`src/rtl/cache_pkg.sv`:
```
// Shared types and constants for the cache memory-side bridge.
// Provides bridge FSM state codes, AXI response codes and line geometry helpers.
package cache_pkg;

    typedef enum logic [2:0] {
        S_IDLE    = 3'd0,
        S_WR_ADDR = 3'd1,
        S_WR_RESP = 3'd2,
        S_RD_ADDR = 3'd3,
        S_RD_DATA = 3'd4,
        S_RESP    = 3'd5
    } bridge_state_e;

    localparam logic [1:0] OKAY   = 2'b00;
    localparam logic [1:0] SLVERR = 2'b10;
    localparam logic [1:0] DECERR = 2'b11;

    function automatic int words_per_line(input int line_bytes,
                                          input int data_width);
        return line_bytes / (data_width / 8);
    endfunction

    function automatic int offset_bits(input int line_bytes);
        return $clog2(line_bytes);
    endfunction

endpackage

```
`src/rtl/line_axil_bridge.sv`:
```
// Whole-line cache backend to AXI4-Lite manager: one single-beat AXI
// transaction per line word, one line request in flight at a time.
// Ports: clk, rst_n (async low); mem_req_* / mem_resp_* line side;
// m_aw*/m_w*/m_b*/m_ar*/m_r* AXI4-Lite manager side.
// Option: LINE_BRIDGE_ERR_EN adds mem_resp_err (sticky bresp/rresp error).
module line_axil_bridge
    import cache_pkg::*;
#(
    parameter int ADDR_WIDTH = 32,
    parameter int DATA_WIDTH = 32,
    parameter int LINE_BYTES = 16,
    parameter int LINE_BITS  = LINE_BYTES * 8
) (
    input  logic                    clk,
    input  logic                    rst_n,
    input  logic                    mem_req_valid,
    output logic                    mem_req_ready,
    input  logic                    mem_req_we,
    input  logic [ADDR_WIDTH-1:0]   mem_req_addr,
    input  logic [LINE_BITS-1:0]    mem_req_wline,
    output logic                    mem_resp_valid,
    output logic [LINE_BITS-1:0]    mem_resp_rline,
    output logic                    m_awvalid,
    input  logic                    m_awready,
    output logic [ADDR_WIDTH-1:0]   m_awaddr,
    output logic [2:0]              m_awprot,
    output logic                    m_wvalid,
    input  logic                    m_wready,
    output logic [DATA_WIDTH-1:0]   m_wdata,
    output logic [DATA_WIDTH/8-1:0] m_wstrb,
    input  logic                    m_bvalid,
    output logic                    m_bready,
    input  logic [1:0]              m_bresp,
    output logic                    m_arvalid,
    input  logic                    m_arready,
    output logic [ADDR_WIDTH-1:0]   m_araddr,
    output logic [2:0]              m_arprot,
    input  logic                    m_rvalid,
    output logic                    m_rready,
    input  logic [DATA_WIDTH-1:0]   m_rdata,
    input  logic [1:0]              m_rresp
`ifdef LINE_BRIDGE_ERR_EN
    ,
    output logic                    mem_resp_err
`endif
);

    localparam int WPL = words_per_line(LINE_BYTES, DATA_WIDTH);
    localparam int OFF = offset_bits(LINE_BYTES);
    localparam int CW  = (WPL > 1) ? $clog2(WPL) : 1;
    localparam int BSH = $clog2(DATA_WIDTH / 8);
    localparam logic [ADDR_WIDTH-1:0] ALIGN_MASK =
        ~((ADDR_WIDTH'(1) << OFF) - ADDR_WIDTH'(1));

    bridge_state_e state_q, state_d;
    logic [CW-1:0]         cnt_q;
    logic [ADDR_WIDTH-1:0] addr_q;
    logic [LINE_BITS-1:0]  line_q;
    logic [LINE_BITS-1:0]  rline_q;
    logic                  aw_done_q;
    logic                  w_done_q;
    logic [ADDR_WIDTH-1:0] word_addr;
    logic                  last;
    logic                  accept;

    assign word_addr = addr_q + (ADDR_WIDTH'(cnt_q) << BSH);
    assign last      = (cnt_q == CW'(WPL - 1));
    assign accept    = (state_q == S_IDLE) && mem_req_valid;

    assign m_awaddr       = word_addr;
    assign m_araddr       = word_addr;
    assign m_awprot       = 3'b000;
    assign m_arprot       = 3'b000;
    assign m_wstrb        = '1;
    assign m_wdata        = line_q[cnt_q*DATA_WIDTH +: DATA_WIDTH];
    assign mem_resp_rline = rline_q;

    always_comb begin
        state_d        = state_q;
        mem_req_ready  = 1'b0;
        mem_resp_valid = 1'b0;
        m_awvalid      = 1'b0;
        m_wvalid       = 1'b0;
        m_bready       = 1'b0;
        m_arvalid      = 1'b0;
        m_rready       = 1'b0;
        case (state_q)
            S_IDLE: begin
                mem_req_ready = 1'b1;
                if (mem_req_valid)
                    state_d = mem_req_we ? S_WR_ADDR : S_RD_ADDR;
            end
            S_WR_ADDR: begin
                // AW and W retire independently; leave once both are in.
                m_awvalid = !aw_done_q;
                m_wvalid  = !w_done_q;
                if ((aw_done_q || m_awready) && (w_done_q || m_wready))
                    state_d = S_WR_RESP;
            end
            S_WR_RESP: begin
                m_bready = 1'b1;
                if (m_bvalid)
                    state_d = last ? S_RESP : S_WR_ADDR;
            end
            S_RD_ADDR: begin
                m_arvalid = 1'b1;
                if (m_arready)
                    state_d = S_RD_DATA;
            end
            S_RD_DATA: begin
                m_rready = 1'b1;
                if (m_rvalid)
                    state_d = last ? S_RESP : S_RD_ADDR;
            end
            S_RESP: begin
                mem_resp_valid = 1'b1;
                state_d        = S_IDLE;
            end
            default: state_d = S_IDLE;
        endcase
    end

    always_ff @(posedge clk or negedge rst_n) begin
        if (!rst_n) begin
            state_q   <= S_IDLE;
            cnt_q     <= '0;
            addr_q    <= '0;
            line_q    <= '0;
            rline_q   <= '0;
            aw_done_q <= 1'b0;
            w_done_q  <= 1'b0;
        end else begin
            state_q <= state_d;
            if (accept) begin
                addr_q <= mem_req_addr & ALIGN_MASK;
                line_q <= mem_req_wline;
                cnt_q  <= '0;
            end
            if (state_q == S_WR_ADDR) begin
                if (state_d == S_WR_RESP) begin
                    aw_done_q <= 1'b0;
                    w_done_q  <= 1'b0;
                end else begin
                    if (m_awvalid && m_awready) aw_done_q <= 1'b1;
                    if (m_wvalid && m_wready)   w_done_q  <= 1'b1;
                end
            end
            if (((state_q == S_WR_RESP) && m_bvalid && !last) ||
                ((state_q == S_RD_DATA) && m_rvalid && !last))
                cnt_q <= cnt_q + CW'(1);
            if ((state_q == S_RD_DATA) && m_rvalid)
                rline_q[cnt_q*DATA_WIDTH +: DATA_WIDTH] <= m_rdata;
        end
    end

`ifdef LINE_BRIDGE_ERR_EN
    logic err_q;

    always_ff @(posedge clk or negedge rst_n) begin
        if (!rst_n) begin
            err_q <= 1'b0;
        end else if (accept) begin
            err_q <= 1'b0;
        end else begin
            if (m_bvalid && m_bready && (m_bresp != OKAY)) err_q <= 1'b1;
            if (m_rvalid && m_rready && (m_rresp != OKAY)) err_q <= 1'b1;
        end
    end

    assign mem_resp_err = err_q;
`else
    logic unused_resp;
    assign unused_resp = ^{m_bresp, m_rresp};
`endif

endmodule

```
`config.mk`:
```
export PLATFORM = asap7
export DESIGN_NAME = line_axil_bridge
export DESIGN_NICKNAME = d
export VERILOG_FILES = /design/src/rtl/cache_pkg.sv /design/src/rtl/line_axil_bridge.sv
export SDC_FILE = /design/constraint.sdc
export NUM_CORES = 1
export LEC_CHECK = 0
export BUFFER_PORTS_ARGS = -buffer_cell BUFx2_ASAP7_75t_R
export CAP_MARGIN = 30
export CELL_PAD_IN_SITES_DETAIL_PLACEMENT = 0
export CELL_PAD_IN_SITES_GLOBAL_PLACEMENT = 1
export CORE_MARGIN = 1
export CORE_UTILIZATION = 38
export CORNER = TC
export DETAILED_ROUTE_END_ITERATION = 10
export PLACE_DENSITY_LB_ADDON = 0.1
export SETUP_SLACK_MARGIN = 30.0
export SLEW_MARGIN = 10
export SYNTH_ARGS = -nofsm -noshare
export SYNTH_HDL_FRONTEND = slang
export SYNTH_SLANG_ARGS = --single-unit
```
`constraint.sdc`:
```
# times in ps, capacitances in fF
create_clock -name clk -period 240 [get_ports clk]
set_input_delay 48 -clock clk [delete_from_list [all_inputs] [get_ports clk]]
set_output_delay 48 -clock clk [all_outputs]
set_load 1 [all_outputs]
```
## Word-level counts from Yosys, hierarchy flattened

Index checks and enable logic that the tools add are counted.

| storage, ports and cells | value |
|---|---|
| flip-flop bits (word level) | 291 |
| output and inout port bits | 241 |

| cells by class | value |
|---|---|
| add/sub/neg operators | 3 |
| equality and inequality tests | 7 |
| shift operators | 3 |
| mux-type cells | 23 |
| reduce and logical (&&, ||, !) cells | 20 |

Operator list:

| cell | count |
|---|---|
| bitwise mux 128 bit | 1 |
| variable shift 32 x 34 -> 128 bit (first input constant) | 1 |
| indexed part select 128 x 8 -> 32 bit | 1 |
| indexed part select 32 x 34 -> 128 bit | 1 |
| negator 7 -> 34 bit | 1 |
| adder 32 x 4 -> 32 bit | 1 |
| two-way mux 3 bit | 7 |
| case mux 3 bit (5 select lines) | 1 |
| two-way mux 1 bit | 11 |
| == test 3 x 2 -> 1 bit (second input constant) | 3 |
| logical AND 1 bit | 8 |
| == test 3 bit (second input constant) | 2 |
| two-way mux 2 bit | 3 |
| nonzero test 2 bit | 3 |
| AND reduction 2 bit | 2 |
| == test 3 x 1 -> 1 bit (second input constant) | 1 |
| logical NOT 1 bit | 3 |
| logical NOT 3 bit | 1 |
| logical OR 1 bit | 3 |
| adder 2 x 1 -> 2 bit (second input constant) | 1 |
| == test 2 bit (second input constant) | 1 |

## Depth between registers and ports, before layout

Gate-level depths: netlist of the first run.

| logic depth | value |
|---|---|
| depth in word-level cells | 7 |
| gate-level depth with buffers | 8 |

## Least setup slack after synthesis of the first run

OpenSTA, ideal clock, no wires.

| timing path | value |
|---|---|
| kind | register to output |
| from | reg cnt_q[0] |
| to | out m_wdata[12] |
| arrival time | 219.4 ps |
| data required time | 192.0 ps |
| setup slack | -27.4 ps |
| stages on the path, launching flop included | 6 |
| path buffers | 3 |
| path through | DFFASRHQNx1 > BUFx2 > BUFx2 > BUFx2 > OA211x2 > AO21x1 |

| on the way | value |
|---|---|
| word-level cells in the longest chain between the ends | 1 |

RTL lines:

| what | RTL line | text |
|---|---|---|
| start: declaration | line_axil_bridge.sv:56 | `logic [CW-1:0] cnt_q;` |
| start signal: assignment | line_axil_bridge.sv:150 | `cnt_q <= cnt_q + CW'(1);` |
| indexed part select 128 x 8 -> 32 bit | line_axil_bridge.sv:75 | `assign m_wdata = line_q[cnt_q*DATA_WIDTH +: DATA_WIDTH];` |
| end: declaration | line_axil_bridge.sv:29 | `output logic [DATA_WIDTH-1:0] m_wdata,` |

No other way between the ends.

## Final worst setup path of the first run

| timing path | value |
|---|---|
| from | reg cnt_q[0] |
| to | out m_wdata[10] |

The elaborated chain is that of the path after synthesis.

==> reports/qor.yml, run 1 <==
grt_usage_pct: 10.4
numCtsBuffers: 18
cp.required_ps: 192
yosys_warnings: 1
dieHeight_um: 25.0
coreArea_um2: 528
holdPathStages: 3
initial_core_util_pct: 38.2
post-place-ws_ps: -24.6
hold_viol_final: 0
r2r-end: "mem_resp_rline[14]"
drive_gt1_share_pct: 43.3
instances_no_fill: 2653
avgSynthCellArea_um2: 0.144
dp_hpwl_um: 3940
yosysUniqueCellTypes: 26
multi_input_area_um2: 74.7
drv_slew: 0
crit_type: "flop to output pin"
setup_violations: 383
cts_max_path_buffers: 3
top_layer_used: "M5"
regArea_um2: 110
ir_worst_vdd_mv: 7.62
wl_per_cell_um: 2.12
drt-vias-per-instance: 6.27
rrSetupSlack_ps: -49
syn_to_final_growth_pct: 46.8
relSlewSlack_pct: 25.2
min_period_ps: 350
holdWs_ps: 3.45
antenna-diode-count: 0
drtIter0Drc: 352
fmax_mhz: 2850
hold_path_class: "input port to flop"
worstSetupStartpointType: "flop"
power_density_nw_per_um2: 25400
synth_top_area_cell: "DFFASRHQNx1"
syn_area_um2: 202
grt_max_degree: 49
clock-sinks: 291
num_rows: 85
drc_errors: 0
die-area_um2: 627
ys_seq_elements: 291
numPortBuffers: 423
firstDrtPassIters: 3
syn_inst: 1401
routed_wl_um: 5620
r2r_cells: 8
fin_skew_ps: 7.26
finalNetCount: 2676
worstSetupStartpoint: "cnt_q[0]"
total_leakage_power_nw: 247
cap_viol_max_count: 0
fillers: 2846
status: "finished, violations left"
dr_wl_m3_um: 2700
fin_util_pct: 56.1
grt_first_pass_wirelength_um: 8320
yosysMostFrequentCell: "AO21x1"
synth.top_cell.area_share_pct: 54.6
clk_pin_slew_ps: 18
violations: "negative setup slack"
rr_startpoint: "cnt_q[0]"
clockRootBuffer: "BUFx8"
arrival_ps: 302
cts_tree: "built"
place.gp.congestion: 0.572
worstMarginPinSlew_ps: 239
clock_latency_ps: 88
synthTopCellsByArea: "DFFASRHQNx1 55%, AO21x1 14%, NOR2x1 9.7%"
seq_area_frac_synth_pct: 54.6
overflow: 0
routedLengthm2_um: 2060
fin_crit_sh_pct: 146
cp-end-kind: "output pin"
stdcell_area_um2: 296
min_from: "m_rdata[31]"
async_flop_share_pct: 100
ios: 446
dpl_cell_area_um2: 252
route.m4.wl_um: 567
synth_common_cells: "316 x AO21x1, 291 x DFFASRHQNx1, 224 x NOR2x1"
cp_max_fo: 13
fp.dieW_um: 25.0
dp.cells: 2246
num_vias: 16644
layout_setup_ws_ps: -110
rsz0062_at_grt: "yes"
synth_flop_cell: "DFFASRHQNx1"
grt_pass1_vias: 15505
min_to: "mem_resp_rline[63]"
ant_nets: 0
h-tree-depth: 1
==> logic make-up after synthesis <==
group,after synthesis,share of synthesized area [%]
buffers and inverters,338,10.7
other,2,0.0433
AOI/OAI and AO/OA,393,18.2
DFF,291,54.6
and+or+nand+nor,377,16.4
==> state kept, by name, summed over array words and instances, names as in the netlist <==
name	cells
line_q	128
mem_resp_rline	128
addr_q	28
state_q	3
cnt_q	2
aw_done_q	1
w_done_q	1
==> critical path: stages, from the launching register on <==
cell	delay [ps]
DFFASRHQNx1	63
BUFx6f	27
BUFx6f	25
NAND2x1	10
OA211x2	37
AO21x1	25
BUFx2	22
==> area by class of cell <==
cell class	count	area share [%]
sequential	291	37.2
timing repair buffer	881	25.8
multi-input combinational	771	25.2
tie	305	4.50
inverter	202	3.04
clock buffer	30	2.45
tap	170	1.67
clock inverter	2	0.0590
timing repair inverter	1	0.0492
==> worst max path at each step <==
stage | endpoint | slack (ps) | cells past startpoint
final | m_wdata[10] | -110 | 6
after global routing | m_wdata[10] | -121 | 6
after CTS | m_wdata[9] | -114 | 6
after detailed placement | m_wdata[3] | -25 | 4
after global placement | m_wdata[3] | -27 | 4
after floorplan | mem_resp_rline[38] | -2 | 6
==> cells in the final DEF (no fill, tap or decap), types with 2 or more instances in the layout <==
cell / instances
INVx4: 3
BUFx8: 8
OA211x2: 32
BUFx12f: 23
BUFx2: 745
NOR2x2: 66
BUFx3: 47
AND4x1: 2
AND4x2: 2
OAI21x1: 33
AND2x4: 2
BUFx16f: 23
INVx1: 197
TIEHIx1: 295
NAND2x1: 33
AO22x1: 7
AND3x4: 4
NOR2x1: 158
AND2x2: 4
AND2x6: 2
BUFx6f: 56
AND3x1: 62
NAND2x2: 3
OR2x2: 35
INVx2: 2
AND3x2: 2
OA21x2: 3
BUFx10: 4
DFFASRHQNx1: 291
BUFx24: 3
OR3x1: 2
AO21x1: 316
TIELOx1: 10
==> power by group <==
part / leakage [nW] / internal [W] / switching (W)
logic: 182 / 0.00203 / 0.00160
registers: 53.5 / 0.00232 / 0.000455
clock network: 11.3 / 0.000627 / 0.000508
==> through the flow <==
stage	setup TNS, ps	power, W
after floorplan	-219	0.00507
after global placement	-3035	0.00595
after detailed placement	-2981	0.00597
after CTS	-10074	0.00733
after global routing	-15761	0.00781
final	-12289	0.00754
==> repair_timing <==
| item | 4_1_cts | 5_1_grt |
|---|---|---|
| setup buffers | 16 | 9 |
| cloned | 8 | 14 |
| hold endpoints to repair | 335 | 13 |
| endpoints found under the setup margin | 518 | 518 |
| gates resized for setup | 73 | 59 |
| pin swaps | 5 | 8 |
| hold buffers | 320 | 8 |
==> metal layers <==
metal,global-route usage (%),vias to the layer above
M3,20.9,1076
M5,3.29,0
M4,2.76,286
M2,24.1,9058
M1,-,6224
M6,0,0
M7,0,-
Power figures use the tool's default switching activity.
==> run 2: changes to the inputs <==
--- a/config.mk
+++ b/config.mk
@@ -6,11 +6,10 @@
 export NUM_CORES = 1
 export LEC_CHECK = 0
 export BUFFER_PORTS_ARGS = -buffer_cell BUFx2_ASAP7_75t_R
-export CAP_MARGIN = 30
-export CELL_PAD_IN_SITES_DETAIL_PLACEMENT = 0
-export CELL_PAD_IN_SITES_GLOBAL_PLACEMENT = 1
+export CELL_PAD_IN_SITES_DETAIL_PLACEMENT = 2
+export CELL_PAD_IN_SITES_GLOBAL_PLACEMENT = 2
 export CORE_MARGIN = 1
-export CORE_UTILIZATION = 38
+export CORE_UTILIZATION = 31
 export CORNER = TC
 export DETAILED_ROUTE_END_ITERATION = 10
 export PLACE_DENSITY_LB_ADDON = 0.1
==> run 2 against run 1 <==
The flow still finishes with violations (negative setup slack). Combinational power up 44%. Clock-buffer cell count down 2. Final area up 16%. Clock skew up 1.0 ps. Non-clock buffer count up 256. Sequential power up 1%. Wire length up 54%. Sequential cell count unchanged. First-iteration DRC count down 13%. Core utilization down 2.9 points. Fmax down 3.7%. Critical path type unchanged. Largest cell class is now non-clock buffers.
==> reports/qor.yml, run 2 (synthesis results as in run 1) <==
status: "finished, violations left"
violations: "negative setup slack"
cap_viol_max_count: 0  # unchanged
grt_pass1_vias: 18727  # +21%
cp.required_ps: 192  # about the same
hold_viol_final: 0  # unchanged
total_leakage_power_nw: 342  # +39%
fin_skew_ps: 8.30  # +1.04 ps
clkPwrFrac_pct: 12.7  # -2.4 points
crit_type: "flop to output pin"
arrival_ps: 316  # +13 ps
layout_common_cells: "546 x BUFx2, 421 x BUFx3, 316 x AO21x1, 295 x TIEHIx1, 291 x DFFASRHQNx1"
drive_gt1_share_pct: 54.7  # +11 points
fp.dieW_um: 27.5  # +9.9%
cts_tree: "built"
drv_slew: 0  # unchanged
fin_crit_sh_pct: 152  # +5.5 points
r2r_cells: 9  # +1
clock-sinks: 291  # unchanged
antenna-diode-count: 0  # unchanged
grt_first_pass_wirelength_um: 11600  # +39%
drtIter0Drc: 308  # -13%
ir_worst_vdd_mv: 7.24  # -5.1%
setup_violations: 361  # -5.7%
relSlewSlack_pct: 42.7  # +18 points
p_sw_share_pct: 34.7  # +0.76 points
dp_hpwl_um: 4440  # +13%
p_switching_w: 0.00319  # +25%
rsz0062_at_grt: "yes"
cp-end-kind: "output pin"
place.gp.congestion: 0.543  # -5.0%
ant_nets: 0  # unchanged
holdWs_ps: 5.13  # +1.68 ps
numPortBuffers: 423  # unchanged
wl_per_cell_um: 2.90  # +37%
grt_usage_pct: 12.2  # +1.8 points
worstSetupStartpointType: "flop"
h-tree-depth: 1  # unchanged
coreArea_um2: 647  # +23%
grt_max_degree: 37  # -24%
cts_max_path_buffers: 3  # unchanged
worstMarginPinSlew_ps: 183  # -56.0 ps
numCtsBuffers: 19  # +1
layout_setup_ws_ps: -124  # -13.3 ps
drc_errors: 0  # unchanged
initial_core_util_pct: 31.2  # -7.0 points
overflow: 0  # unchanged
clockRootBuffer: "BUFx8"
p_seq_share_pct: 30.7  # -6.1 points
hold_path_class: "input port to asynchronous set/reset pin"
num_rows: 94  # +11%
num_vias: 19326  # +16%
drt-vias-per-instance: 6.49  # +3.5%
die-area_um2: 757  # +21%
ios: 446  # unchanged
syn_to_final_growth_pct: 70.7
fillers: 4220  # +48%
routed_wl_um: 8640  # +54%
comb_power_share_pct: 56.7  # +8.6 points
min_period_ps: 364  # +13.3 ps
fmax_mhz: 2750  # -3.7%
final_common_cell: "BUFx2"
firstDrtPassIters: 4  # +1
p_int_w: 0.00600  # +20%
cp_max_fo: 7  # -6
power_density_nw_per_um2: 26700  # +4.8%
finalNetCount: 2934  # +9.6%
clock_latency_ps: 89  # about the same
tns_ps: -16067  # -3778 ps
clk_pin_slew_ps: 19  # about the same
dieHeight_um: 27.5  # +9.9%
run 2: cell types whose count changed in the layout (fill, tap and decap cells not counted), sizes merged:
cell     change
BUF        +254
CKINVDC      +1
AND2         +2
INV          +1
run 2: power groups by stage:
stage | sequential (W) | clock, W | combinational [W]
after floorplan | 0.00275 | 0 | 0.00233
after global placement | 0.00279 | 0 | 0.00319
after detailed placement | 0.00280 | 0 | 0.00321
after CTS | 0.00274 | 0.00117 | 0.00462
after global routing | 0.00285 | 0.00122 | 0.00541
final | 0.00282 | 0.00116 | 0.00521
run 2: layer usage:
metal / GRT usage (%) / share of wire, % / routed length (um)
M2: 26.1 / 35 / 3030
M4: 2.67 / 7.6 / 658
M7: 0 / 0 / 0
M3: 27.1 / 53 / 4610
M5: 3.08 / 3.8 / 332
M6: 0 / 0 / 0
run 2: final cells by class:
class	instances	area, um^2	share of cell area (%)
clock inverters	5	0.671	0.195
repair buffers	1137	114	33.0
clock buffers	28	6.98	2.03
inverters	202	9.49	2.75
tie cells	305	13.3	3.87
multi-input cells	773	83.1	24.1
well taps	236	6.88	2.00
flip-flops and latches	291	110	32.0
run 2: worst paths after layout:
check                                      start            endpoint  slack (ps)
worst max-delay path                    cnt_q[0]          m_wdata[8]        -124
worst min-delay path                       rst_n          addr_q[29]           5
worst max register to register          cnt_q[0]  mem_resp_rline[63]         -62
worst min register to register       line_q[114]         line_q[114]          68
max in group asynchronous                  rst_n           aw_done_q         149
min in group clk                mem_req_addr[22]          addr_q[22]           7
run 2: metrics by stage:
step | area [um^2] | util, % | instances | worst slack, ps | total power (W)
after floorplan | 222 | - | 1704 | -2.11 | 0.00507
after global placement | 254 | 39.2 | 2304 | -27.2 | 0.00598
after detailed placement | 254 | 39.2 | 2304 | -28.1 | 0.00601
after CTS | 327 | 50.6 | 2883 | -123 | 0.00853
after global routing | 345 | 53.3 | 2977 | -136 | 0.00948
final | 345 | 53.3 | 2977 | -124 | 0.00919
run 2: timing repair:
item / CTS / global route
hold endpoints to repair: 323 / 20
gates resized for setup: 523 / 162
endpoints found under the setup margin: 518 / 518
hold buffers: 323 / 10
setup buffers: 170 / 75
gates cloned: 53 / 9
pin swaps: 51 / 104
run 2: worst max-delay path: stages, from the launching register on:
cell         delay, ps
DFFASRHQNx1         63
BUFx3               27
BUFx12f             21
BUFx12f             20
NAND2x2              8
OA211x2             35
AO21x1              27
BUFx3               21
==> run 3: changes to the inputs <==
--- a/config.mk
+++ b/config.mk
@@ -5,11 +5,12 @@
 export SDC_FILE = /design/constraint.sdc
 export NUM_CORES = 1
 export LEC_CHECK = 0
+export ABC_AREA = 1
 export BUFFER_PORTS_ARGS = -buffer_cell BUFx2_ASAP7_75t_R
 export CELL_PAD_IN_SITES_DETAIL_PLACEMENT = 2
 export CELL_PAD_IN_SITES_GLOBAL_PLACEMENT = 2
 export CORE_MARGIN = 1
-export CORE_UTILIZATION = 31
+export CORE_UTILIZATION = 38
 export CORNER = TC
 export DETAILED_ROUTE_END_ITERATION = 10
 export PLACE_DENSITY_LB_ADDON = 0.1
==> constraint.sdc (replaced) <==
# times in ps, capacitances in fF
create_clock -name clk -period 434 [get_ports clk]
set_input_delay 86.8 -clock clk [delete_from_list [all_inputs] [get_ports clk]]
set_output_delay 86.8 -clock clk [all_outputs]
set_load 1 [all_outputs]
==> run 3 against run 2 <==
The flow now finishes without violations. Largest cell class is now sequential cells. Wire length is 37% lower. Core utilization is 4.2 points lower. Hold slack better by 7.7 ps. Critical endpoint is now m_wdata[21]. Final area is 24% lower. Sequential share of layout area is 10 points higher. Sequential cell count stayed put. Clock skew is 0.52 ps higher. Synthesized cell count is 2.5% lower. First-iteration DRC count is 1.6% higher.
==> reports/qor.yml, run 3 <==
dp_hpwl_um: 4030  # -9.1%
yosys_warnings: 1  # unchanged
clockRootBuffer: "BUFx8"
clk_pin_slew_ps: 18  # about the same
coreArea_um2: 530  # -18%
avgSynthCellArea_um2: 0.149  # +3.4%
ant_nets: 0  # unchanged
cap_viol_max_count: 0  # unchanged
finalNetCount: 2269  # -23%
setup_violations: 0  # -100%
yosysMostFrequentCell: "DFFASRHQNx1"
grt_pass1_vias: 14267  # -24%
drt-vias-per-instance: 6.44  # -0.73%
place.gp.congestion: 0.556  # +2.4%
rsz0062_at_grt: "yes"
fp.dieW_um: 25.1  # -8.6%
ys_seq_elements: 291  # unchanged
drtIter0Drc: 313  # +1.6%
drc_errors: 0  # unchanged
grt_first_pass_wirelength_um: 8190  # -29%
clock-sinks: 291  # unchanged
crit_type: "flop to output pin"
syn_inst: 1366  # -2.5%
synthTopCellsByArea: "DFFASRHQNx1 54%, NOR2x1 12%, OAI21x1 7.6%"
synth_common_cells: "291 x DFFASRHQNx1, 268 x NOR2x1, 169 x INVx1"
cp_max_fo: 7  # unchanged
initial_core_util_pct: 38.4  # +7.2 points
numCtsBuffers: 18  # -1
power_density_nw_per_um2: 15400  # -42%
drive_gt1_share_pct: 27.2  # -27 points
holdWs_ps: 12.9  # +7.74 ps
hold_path_class: "input port to asynchronous set/reset pin"
synth_top_area_cell: "DFFASRHQNx1"
status: "finished clean"
cp-end-kind: "output pin"
syn_area_um2: 204  # +0.82%
min_period_ps: 420
fmax_mhz: 2380
ios: 446  # unchanged
yosysUniqueCellTypes: 25  # -3.8%
route.m4.wl_um: 489  # -26%
hold_viol_final: 0  # unchanged
num_rows: 85  # -9.6%
total_leakage_power_nw: 187  # -45%
layout_common_cells: "407 x BUFx2, 295 x TIEHIx1, 291 x DFFASRHQNx1, 249 x NOR2x1, 168 x INVx1"
synth.top_cell.area_share_pct: 54.2  # -0.44 points
wl_per_cell_um: 2.41  # -17%
clock_latency_ps: 89  # about the same
synth_flop_cell: "DFFASRHQNx1"
fin_crit_sh_pct: 96.8
cts_tree: "built"
power_w: 0.00401  # -56%
num_vias: 14467  # -25%
grt_usage_pct: 10.2  # -2.0 points
firstDrtPassIters: 4  # unchanged
drv_slew: 0  # unchanged
final_common_cell: "BUFx2"
arrival_ps: 333  # +18 ps
grt_max_degree: 83  # +120%
worstSetupStartpointType: "flop"
fin_skew_ps: 8.82  # +0.520 ps
cts_max_path_buffers: 3  # unchanged
seq_area_frac_synth_pct: 54.2  # -0.44 points
overflow: 0  # unchanged
syn_to_final_growth_pct: 27.9
routedLengthm2_um: 2010  # -34%
relSlewSlack_pct: 37.6  # -5.0 points
antenna-diode-count: 0  # unchanged
die-area_um2: 632  # -17%
async_flop_share_pct: 100  # unchanged
h-tree-depth: 1  # unchanged
routed_wl_um: 5410  # -37%
dieHeight_um: 25.1  # -8.6%
fillers: 3570  # -15%
worstMarginPinSlew_ps: 200  # +16.1 ps
cp.required_ps: 347  # +155 ps
dr_wl_m3_um: 2520  # -45%
numPortBuffers: 423  # unchanged
tns_ps: 0  # +16067 ps
ir_worst_vdd_mv: 3.82  # -47%
==> run 3: cell count changes after synthesis, moves of 35 or more <==
cell / change
NOR2x1: +44
OR2x2: -35
NAND2x1: +95
AO21x1: -157
AND3x1: -38
OAI21x1: +100
==> run 3: final timing paths <==
check | startpoint | to | slack, ps | cells past startpoint
min | rst_n | line_q[104] | 13 | 2
min in group clk | mem_req_wline[75] | line_q[75] | 17 | 2
min reg2reg | mem_resp_rline[48] | mem_resp_rline[48] | 56 | 1
max reg2reg | state_q[2] | mem_resp_rline[40] | 73 | 8
max | cnt_q[0] | m_wdata[21] | 14 | 8
max in group asynchronous | rst_n | addr_q[23] | 275 | 3
==> run 3: cell families (layout without fill, tap and decap cells) <==
logic type / count (synthesis) / count (layout) / synth area share, %
other: 2 / 305 / 0.0430
buffers and inverters: 293 / 699 / 9.36
AND/OR/NAND/NOR: 481 / 481 / 21.5
AO/OA/AOI/OAI: 299 / 299 / 14.9
flip-flops: 291 / 291 / 54.2
==> run 3: timing repair <==
| item | CTS | global route |
|---|---|---|
| pin swaps | 4 | 17 |
| cloned | 6 | 2 |
| hold buffers | 0 | 1 |
| endpoints found under the hold margin | 0 | 1 |
| setup endpoints to repair | 33 | 33 |
| setup buffers | 21 | 6 |
| resized for setup | 53 | 43 |
==> run 3: final cells by class <==
cell class | count | area, um^2 | share of cell area (%)
Clock buffer | 27 | 6.81 | 2.62
Clock inverter | 4 | 0.292 | 0.112
Tap cell | 170 | 4.96 | 1.90
Sequential cell | 291 | 110 | 42.4
Timing Repair Buffer | 494 | 41.2 | 15.9
Multi-Input combinational cell | 780 | 75.3 | 29.0
Inverter | 174 | 7.92 | 3.04
Tie cell | 305 | 13.3 | 5.13
==> run 3: where the power goes <==
part	internal (W)	switching (W)
Clock	0.000329	0.000281
Combinational	0.000905	0.000889
Sequential	0.00131	0.000290
==> run 3: routing by layer <==
layer,vias to the layer above,part of all wire [%],global-route usage [%]
M1,5309,-,-
M2,8066,37,22.3
M3,797,47,19.9
M4,293,9.0,3.49
M5,2,7.1,4.45
M6,0,0,0
M7,-,0,0
==> run 3: metrics by stage <==
stage | setup WS, ps | utilization (%) | std cells | cell area (um^2)
finish | 13.9 | 49.1 | 2245 | 260
global route | 2.47 | 49.1 | 2245 | 260
CTS | 12.2 | 48.5 | 2236 | 257
detailed placement | 66.2 | 46.4 | 2178 | 246
global placement | 71.0 | 46.4 | 2178 | 246
floorplan | 111 | - | 1669 | 217
==> run 3: critical path: stages, from the launching register on <==
cell and delay [ps]:
DFFASRHQNx1 67, BUFx3 25, INVx3 9, NAND2x2 22, BUFx6f 24, BUFx12f 17
NOR2x1 12, OR4x1 41, BUFx2 22
